File: src/rtl/xor_encrypt_pkg.sv
// Purpose: shared types for the XOR encryption pipeline (word and mixed-word records).
// Latency: n/a (types and constants only).
// Backpressure: n/a.
package xor_encrypt_pkg;

    localparam int DATA_W = 32;
    // Key-index field is sized for the largest supported key file (16 keys).
    localparam int KIDX_W = 4;

    typedef logic [DATA_W-1:0] word_t;

    typedef struct packed {
        word_t             data;
        logic [KIDX_W-1:0] kidx;
    } mixed_t;

endpackage

File: src/rtl/key_mix_skid.sv
// Purpose: generic 2-entry valid/ready skid buffer (main = output register, skid = overflow).
// Latency: 1 cycle from accept to out_valid when main is empty or draining.
// Backpressure: in_ready is registered (!skid full); no combinational path from out_ready.
//
// Ports:
//   clk, rst              clock, synchronous active-high reset
//   in_valid/in_ready     upstream handshake, in_data payload of type T
//   out_valid/out_ready   downstream handshake, out_data payload of type T
module key_mix_skid
    import xor_encrypt_pkg::*;
#(
    parameter type T = mixed_t
) (
    input  logic clk,
    input  logic rst,
    input  logic in_valid,
    output logic in_ready,
    input  T     in_data,
    output logic out_valid,
    input  logic out_ready,
    output T     out_data
);

    logic main_vld;
    logic skid_vld;
    logic rdy_q;
    T     main_q;
    T     skid_q;

    logic push;
    logic load_main;
    logic skid_nxt;

    assign push      = in_valid && rdy_q;
    // Main can take a new value when it is empty or its contents leave this cycle.
    assign load_main = !main_vld || out_ready;
    // Skid empties whenever main reloads (skid has priority); otherwise it
    // captures a word pushed while main is held. A push with skid full cannot
    // happen because in_ready is already low.
    assign skid_nxt  = load_main ? 1'b0 : (skid_vld || push);

    always_ff @(posedge clk) begin
        if (rst) begin
            main_vld <= 1'b0;
            skid_vld <= 1'b0;
            rdy_q    <= 1'b0;
            main_q   <= '0;
            skid_q   <= '0;
        end else begin
            if (load_main) begin
                if (skid_vld) begin
                    main_q   <= skid_q;
                    main_vld <= 1'b1;
                end else begin
                    main_vld <= push;
                    if (push) begin
                        main_q <= in_data;
                    end
                end
            end else if (push) begin
                skid_q <= in_data;
            end
            skid_vld <= skid_nxt;
            rdy_q    <= !skid_nxt;
        end
    end

    assign in_ready  = rdy_q;
    assign out_valid = main_vld;
    assign out_data  = main_q;

endmodule

File: src/rtl/layer11_key_mix.sv
// Purpose: XOR each accepted word with a rotating programmable round key (in_sop restarts at key 0).
// Latency: 1 cycle accept-to-output when the output register is free; 1 word/cycle sustained.
// Backpressure: 2-entry skid; in_ready drops the cycle after the second word is held.
//
// Ports:
//   clk, rst                       clock, synchronous active-high reset (clears keys and buffers)
//   key_we, key_idx, key_data      key file write port, effective at the edge
//   in_valid, in_ready, in_data,
//   in_sop                         upstream word stream; in_sop forces key index 0
//   out_valid, out_ready, out_data,
//   out_key_idx                    mixed word stream and the key index applied to it
module layer11_key_mix
    import xor_encrypt_pkg::*;
#(
    parameter  int NUM_KEYS  = 4,
    localparam int KEY_IDX_W = $clog2(NUM_KEYS)
) (
    input  logic                 clk,
    input  logic                 rst,
    input  logic                 key_we,
    input  logic [KEY_IDX_W-1:0] key_idx,
    input  logic [31:0]          key_data,
    input  logic                 in_valid,
    output logic                 in_ready,
    input  logic [31:0]          in_data,
    input  logic                 in_sop,
    output logic                 out_valid,
    input  logic                 out_ready,
    output logic [31:0]          out_data,
    output logic [KEY_IDX_W-1:0] out_key_idx
);

    word_t                keys [NUM_KEYS];
    logic [KEY_IDX_W-1:0] kptr;
    logic [KEY_IDX_W-1:0] used;
    logic                 accept;
    mixed_t               mix_in;
    mixed_t               mix_out;
    logic                 unused_kidx;

    assign accept = in_valid && in_ready;
    assign used   = in_sop ? '0 : kptr;

    // Reads see the pre-edge key, so a same-cycle write to the used slot
    // only affects later words.
    always_comb begin
        mix_in      = '0;
        mix_in.data = in_data ^ keys[used];
        mix_in.kidx = KIDX_W'(used);
    end

    always_ff @(posedge clk) begin
        if (rst) begin
            kptr <= '0;
            for (int i = 0; i < NUM_KEYS; i++) begin
                keys[i] <= '0;
            end
        end else begin
            if (accept) begin
                kptr <= (used == KEY_IDX_W'(NUM_KEYS - 1)) ? '0 : used + KEY_IDX_W'(1);
            end
            if (key_we) begin
                keys[key_idx] <= key_data;
            end
        end
    end

    key_mix_skid #(
        .T (mixed_t)
    ) u_skid (
        .clk       (clk),
        .rst       (rst),
        .in_valid  (in_valid),
        .in_ready  (in_ready),
        .in_data   (mix_in),
        .out_valid (out_valid),
        .out_ready (out_ready),
        .out_data  (mix_out)
    );

    assign out_data    = mix_out.data;
    assign out_key_idx = mix_out.kidx[KEY_IDX_W-1:0];
    // Upper index bits are always zero for smaller key files.
    assign unused_kidx = ^mix_out.kidx;

endmodule

File: config.mk
export PLATFORM = ihp-sg13g2
export DESIGN_NAME = layer11_key_mix
export DESIGN_NICKNAME = d
export VERILOG_FILES = /design/src/rtl/xor_encrypt_pkg.sv /design/src/rtl/key_mix_skid.sv /design/src/rtl/layer11_key_mix.sv
export SDC_FILE = /design/constraint.sdc
export NUM_CORES = 1
export LEC_CHECK = 0
export ABC_AREA = 1
export BUFFER_PORTS_ARGS = -buffer_cell sg13g2_buf_2
export CAP_MARGIN = 20
export CELL_PAD_IN_SITES_DETAIL_PLACEMENT = 0
export CELL_PAD_IN_SITES_GLOBAL_PLACEMENT = 1
export CORE_MARGIN = 24
export CORE_UTILIZATION = 35
export DETAILED_ROUTE_END_ITERATION = 8
export GPL_TIMING_DRIVEN = 0
export PLACE_DENSITY_LB_ADDON = 0.25
export SLEW_MARGIN = 25
export SYNTH_ARGS = -nofsm -noshare
export SYNTH_HDL_FRONTEND = slang
export SYNTH_SLANG_ARGS = --single-unit
File: constraint.sdc
create_clock -name clk -period 1.04 [get_ports clk]
set_input_delay 0.104 -clock clk [delete_from_list [all_inputs] [get_ports clk]]
set_output_delay 0.104 -clock clk [all_outputs]
set_load 0.01 [all_outputs]
==> results.toml, run 1 <==
[drt]
routedWlPerCell_um = 29.59
drtIter0Drc = 400
vias_per_cell = 5.481
route.metal3.wl_um = 23350
antenna_left = 0
drc = 0
drtPass1Iterations = 4
wl_um = 50900
metal4_length_um = 980
wl_metal2_um = 26580
vias = 9427

[synthesis]
syn_area_per_cell_sq_um = 14.98
synth-warning-count = 1
synth-seq-cells = 201
synth_compound_area_share_pct = 15.10
synth_simple_gate_area_share_pct = 23.10
syn_area_sq_um = 18450
yosysUniqueCellTypes = 22
synth_cells = 1232
synth.area.mux_share_pct = 0
synth_comb_area_leader = "simple AND/OR/NAND/NOR gates"
synth-xor-area-share_pct = 0
ys_seq_area_share_pct = 53.37

[worst_hold_path]
hold_end = "keys[0][31]$_SDFFCE_PN0P_"
worstHoldStart = "rst"
hold_path_depth = 4
hold_path.class = "in2reg"

[floorplanning]
fp.coreArea_sq_um = 52040
die_y_um = 277.6
rows = 60
dieArea_sq_um = 77060
io_pins = 108
die_x_um = 277.6
tap_cells = 0
floorplan.initialDensity_pct = 35.46

[setup_path]
start_kind = "flip-flop"
end_kind = "flip-flop"
crit_type = "reg2reg"
reg2reg_from = "kptr[0]$_SDFFE_PP0P_"
required_ns = 1.22
regToRegSetupSlack_ns = -0.19
rr_endpoint = "u_skid.out_data[14]$_SDFFE_PP0P_"
worstRegToRegCells = 9
critPathMaxFanout = 8
cp.arrival_ns = 1.41

[sta]
tns_ns = -7.181
rsz0062_at_grt = "true"
fmax_ghz = 0.8134
timing.final.crit_share_pct = 118.2
setup_ws_ns = -0.1893
fin_skew_ns = 0.006613
drv_fanout = 0
setup_viol = 64
slew_viol_final = 0
hold_violations = 0
holdWs_ns = 0.05934
layout_min_cycle_time_ns = 1.229
timing.slew.headroom_pct = 88.52
worst_slew_pin_slew_ns = 0.2878

[finish]
fillers = 3120
diodes = 0
areaGrowthSynthToFinish_pct = 39.84
fin_area_sq_um = 25800
nets = 1790
drive_above_1_share_pct = 24.07

[clock_tree]
cts_root_buf = "buf_8"
clock_path_buffers = 3
insertion_delay_ns = 0.31
h-tree-depth = 2
cts_tree = "done"
path_clk_slew_ns = 0.03
cts.sinks = 201
numCtsBuffers = 31

[global_routing]
grt_max_degree = 9
grt_pass1_vias = 9780
grt_pass1_wl_um = 73140
grt.total_usage_pct = 8.490
grt_overflow = 0
antenna_found_initial = 0

[place]
place_area_sq_um = 21440
pre_cts_ws_ns = -1.092
gp_congestion = 0.5024
io_buffers = 106
dp_hpwl_um = 39520

[run_status]
violations = "setup timing"
status = "complete, but fails checks"

[power_and_ir_drop]
leakage_nw = 1805
power.density_nw_per_um2 = 757.3
irDropWorstVdd_mv = 23.05

[run]
drv_cap = 0
-- kinds of logic (layout without fill, tap and decap cells) --
family / Yosys count / count (layout)
AOI/OAI and AO/OA: 306 / 306
buffers and inverters: 192 / 480
DFF: 201 / 201
other: 1 / 201
and+or+nand+nor: 532 / 532
-- critical path, cell delays in order, from the launching register on --
cell and delay [ns]:
dfrbpq_2 0.24, nand2_2 0.12, buf_8 0.11, buf_16 0.07, buf_16 0.08, nand2_2 0.03, nand3_1 0.15, nand3_1 0.10
nand3_1 0.11, a21oi_2 0.09
-- state kept, by name (all words and copies together) (netlist names) --
signal            flops
u_skid.out_valid      1
u_skid.skid_vld       1
u_skid.out_data      34
keys                128
u_skid.in_ready       1
u_skid.skid_q        34
kptr                  2
-- report_power, final --
| part | internal [mW] | switching [mW] | total, mW |
|---|---|---|---|
| logic | 0.797 | 0.982 | 1.78 |
| registers | 10.9 | 0.113 | 11.0 |
| clock network | 4.38 | 2.39 | 6.77 |
-- per-stage QoR --
stage          instances  util [%]  power, mW
2_1_floorplan       1432         -      11.78
3_3_place_gp        1538     40.09      12.29
3_5_place_dp        1618     41.21      12.39
4_1_cts             1712     47.94      19.46
5_1_grt             1720     49.58      20.05
6_report            1720     49.58      19.54
-- how the worst max path moves through the flow --
| stage | from | to | cells past startpoint |
|---|---|---|---|
| 2_1_floorplan | kptr[0]$_SDFFE_PP0P_ | u_skid.out_data[18]$_SDFFE_PP0P_ | 9 |
| 3_3_place_gp | u_skid.skid_vld$_SDFF_PP0_ | u_skid.out_data[14]$_SDFFE_PP0P_ | 9 |
| 3_5_place_dp | u_skid.skid_vld$_SDFF_PP0_ | u_skid.out_data[14]$_SDFFE_PP0P_ | 12 |
| 4_1_cts | kptr[0]$_SDFFE_PP0P_ | u_skid.out_data[33]$_SDFFE_PP0P_ | 11 |
| 5_1_grt | kptr[0]$_SDFFE_PP0P_ | u_skid.out_data[34]$_SDFFE_PP0P_ | 9 |
| 6_report | kptr[0]$_SDFFE_PP0P_ | u_skid.out_data[14]$_SDFFE_PP0P_ | 9 |
-- what timing repair did --
action / in CTS / in global routing
resized for setup: 210 / 131
hold buffers: 33 / 1
gates cloned: 0 / 0
pin swaps: 92 / 73
setup endpoints to repair: 98 / 121
endpoints found under the hold margin: 33 / 1
setup buffers: 30 / 13
-- layout make-up --
cell class	instances	area, sq um	share of cell area [%]
flip-flops and latches	201	9854	38.19
multi-input cells	838	7550	29.26
repair buffers	257	3527	13.67
tie cells	201	1459	5.654
clock buffers	34	1433	5.556
plain buffers	80	1335	5.176
inverters	108	636.9	2.468
clock inverters	1	5.443	0.02110
-- synth_stat cells --
cell type  instances  area [sq um]
inv_1            105         571.5
a21oi_1          106         961.6
tiehi              1         7.258
buf_8              6         141.5
inv_4              2         21.77
nor2_1             4         29.03
nor3_1             2         18.14
buf_1             24         174.2
buf_2             28         254.0
and3_1             2         25.40
buf_4             26         377.4
o21ai_1          198          1796
dfrbpq_1         201          9847
nand2_2            5         54.43
nor3_2             1         16.33
nor2b_1           33         299.4
inv_2              1         7.258
nand3_1          160          1452
nand2b_1           1         9.072
nand2_1          322          2337
a21oi_2            2         29.03
nor2_2             2         21.77
-- routing by layer --
layer / vias to the layer above / global-route usage, % / share of wire, %
Metal5: - / 0 / 0
Metal4: 0 / 0.005577 / 1.9
Metal3: 133 / 14.38 / 46
Metal2: 4300 / 20.11 / 52
Metal1: 4994 / - / -
-- placed cells by master, fill, tap and decap left out, types with 25 or more instances in the layout --
master,count
buf_1,71
a21oi_1,92
buf_8,34
buf_16,60
nand3_1,160
nor2b_1,25
dfrbpq_1,197
buf_4,26
nand2_1,216
tiehi,201
buf_2,146
dlygate4sd3_1,34
inv_1,105
o21ai_1,198
nand2_2,111
Note: power is estimated with default switching activity, not from simulation.
==> inputs of run 2 (changes only) <==
--- a/config.mk
+++ b/config.mk
@@ -5,7 +5,6 @@
 export SDC_FILE = /design/constraint.sdc
 export NUM_CORES = 1
 export LEC_CHECK = 0
-export ABC_AREA = 1
 export BUFFER_PORTS_ARGS = -buffer_cell sg13g2_buf_2
 export CAP_MARGIN = 20
 export CELL_PAD_IN_SITES_DETAIL_PLACEMENT = 0
==> run 2 against run 1 <==
Against the previous run:
- the flow still finishes with violations (setup timing)
- global-route usage grew 0.64 points
- sequential power about the same
- via count up 17%
- highest routed layer is now Metal5
- core utilization is 1.3 points lower
- area after synthesis increased by 17%
- routed wire length rose by 25%
- setup slack worse by 0.0043 ns
- critical path depth did not move
==> results.toml, run 2 <==
[floorplanning]
io_pins = 108
die_x_um = 296.4
floorplan.initialDensity_pct = 35.43
die_y_um = 296.4
rows = 65
dieArea_sq_um = 87870
tap_cells = 0
fp.coreArea_sq_um = 60970

[finish]
final_common_cell = "tiehi"
layout_common_cells = "tiehi, dfrbpq_1, buf_2"
largest_reg_flops = 128
nets = 1913
fin_area_sq_um = 29440
fin_cells = 1843
diodes = 0
areaGrowthSynthToFinish_pct = 36.29
drive_above_1_share_pct = 20.84
top_register = "keys"

[setup_path]
regToRegSetupSlack_ns = -0.19
start_kind = "flip-flop"
cp-startpoint = "kptr[0]$_SDFFE_PP0P_"
worstRegToRegCells = 9
critPathMaxFanout = 8
cp.arrival_ns = 1.41
end_kind = "flip-flop"
required_ns = 1.22
rr_endpoint = "u_skid.skid_q[15]$_SDFFE_PP0P_"
reg2reg_from = "kptr[0]$_SDFFE_PP0P_"
crit_type = "reg2reg"

[run]
drv_cap = 0

[sta]
holdWs_ns = 0.02262
layout_min_cycle_time_ns = 1.234
fin_skew_ns = 0.008554
hold_violations = 0
slew_viol_final = 0
setup_viol = 67
timing.final.crit_share_pct = 118.6
setup_ws_ns = -0.1937
timing.slew.headroom_pct = 87.08
fmax_ghz = 0.8106
drv_fanout = 0
worst_slew_pin_slew_ns = 0.3240
rsz0062_at_grt = "true"

[global_routing]
grt_pass1_wl_um = 90120
top_usage_layer = "Metal2"
gr-usage-metal3_pct = 16.15
antenna_found_initial = 0
grt_pass1_vias = 11500
grt_max_degree = 9
grt_util_metal2_pct = 20.48
globalRoutemetal4Util_pct = 0.3044
grt_overflow = 0
grt.total_usage_pct = 9.133

[synthesis]
syn_area_per_cell_sq_um = 16.33
yosysUniqueCellTypes = 28
yosysMostFrequentCell = "dfrbpq_1"
synthTopCellsByArea = "dfrbpq_1, mux2_1, nor3_1, nand2_1, o21ai_1"
ys_seq_area_share_pct = 45.58
synth-warning-count = 1
synth_common_cells = "dfrbpq_1, nand2_1, nor3_1"
synth_cells = 1323
synth_top_area_cell = "dfrbpq_1"
synth_flop_cell = "dfrbpq_1"
synth_top_cell_area_share_pct = 45.58
syn_area_sq_um = 21600
synth-seq-cells = 201

[clock_tree]
cts.sinks = 201
h-tree-depth = 2
insertion_delay_ns = 0.31
cts_tree = "done"
clock_path_buffers = 3
numCtsBuffers = 31
path_clk_slew_ns = 0.03
cts_root_buf = "buf_8"

[power_and_ir_drop]
total_power_mw = 19.82
power.density_nw_per_um2 = 673.2
irDropWorstVdd_mv = 12.64
leakage_nw = 2183

[drt]
drtPass1Iterations = 5
routedWlPerCell_um = 34.53
drtIter0Drc = 559
wl_um = 63640
vias_per_cell = 5.996
vias = 11050
drc = 0
antenna_left = 0

[worst_hold_path]
hold_path_depth = 3
hold_end = "keys[2][11]$_SDFFCE_PN0P_"
hold_path.class = "in2reg"
worstHoldStart = "key_data[11]"

[place]
dp_hpwl_um = 50420
gp_congestion = 0.4962
place_area_sq_um = 24800
placed_cells = 1736
io_buffers = 107

[run_status]
violations = "setup timing"
status = "complete, but fails checks"
run 2: changes by cell type in the layout (fill, tap and decap cells not counted), moves of 65 or more:
cell and delta:
nor3_1 +133, a21o_1 +65, o21ai_1 -68, nand2_2 -110
mux2_1 +118, nand3_1 -158
run 2: what timing repair did:
action	CTS	global route
endpoints found under the hold margin	102	0
setup buffers	27	28
pin swaps	32	69
cloned	0	0
endpoints found under the setup margin	185	166
resized for setup	243	124
hold buffers	30	0
run 2: metrics by stage:
step	setup WS (ns)	utilization (%)	setup TNS [ns]
finish	-0.1937	48.29	-8.819
CTS	-0.2432	46.55	-10.33
global route	-0.2500	48.29	-12.18
floorplan	0.005675	-	0
detailed placement	-1.129	40.67	-123.24
global placement	-0.2732	39.40	-29.36
run 2: final cells by class:
class	instances	area [sq um]
Fill cell	3591	31530
Inverter	130	707.6
Multi-Input combinational cell	879	9923
Timing Repair Buffer	293	4594
Buffer	104	1464
Tie cell	201	1459
Clock inverter	1	5.443
Clock buffer	34	1433
Sequential cell	201	9856
run 2: critical path, stage by stage (launching register included):
cell	delay, ns
dfrbpq_2	0.21
nand2b_2	0.10
buf_16	0.11
buf_16	0.07
buf_8	0.07
buf_16	0.07
buf_16	0.08
mux2_1	0.14
a221oi_1	0.16
o21ai_1	0.08
run 2: how the worst max path moves through the flow:
stage,to,slack (ns),cells after the start
2_1_floorplan,u_skid.out_data[19]$_SDFFE_PP0P_,0.006,8
3_3_place_gp,keys[1][0]$_SDFFCE_PN0P_,-0.27,6
3_5_place_dp,u_skid.out_data[21]$_SDFFE_PP0P_,-1.13,11
4_1_cts,u_skid.out_data[21]$_SDFFE_PP0P_,-0.24,9
5_1_grt,u_skid.out_data[21]$_SDFFE_PP0P_,-0.25,8
6_report,u_skid.skid_q[15]$_SDFFE_PP0P_,-0.19,9
run 2: kinds of logic after synthesis:
| family | Yosys count | share of synthesized area [%] |
|---|---|---|
| and+or+nand+nor | 419 | 16.62 |
| buffers and inverters | 242 | 9.457 |
| DFF | 201 | 45.58 |
| muxes | 129 | 10.83 |
| other | 1 | 0.03360 |
| xor gates and xnor gates | 32 | 2.150 |
| AOI/OAI and AO/OA | 299 | 15.32 |
run 2: report_power, final:
part / internal (mW) / switching, mW
clock network: 4.38 / 2.40
registers: 10.9 / 0.123
logic: 0.990 / 1.02
run 2: layer usage:
layer   wire, um  vias up
Metal1         -     5587
Metal2     30870     5192
Metal3     30740      269
Metal4      2008        2
Metal5        11        -
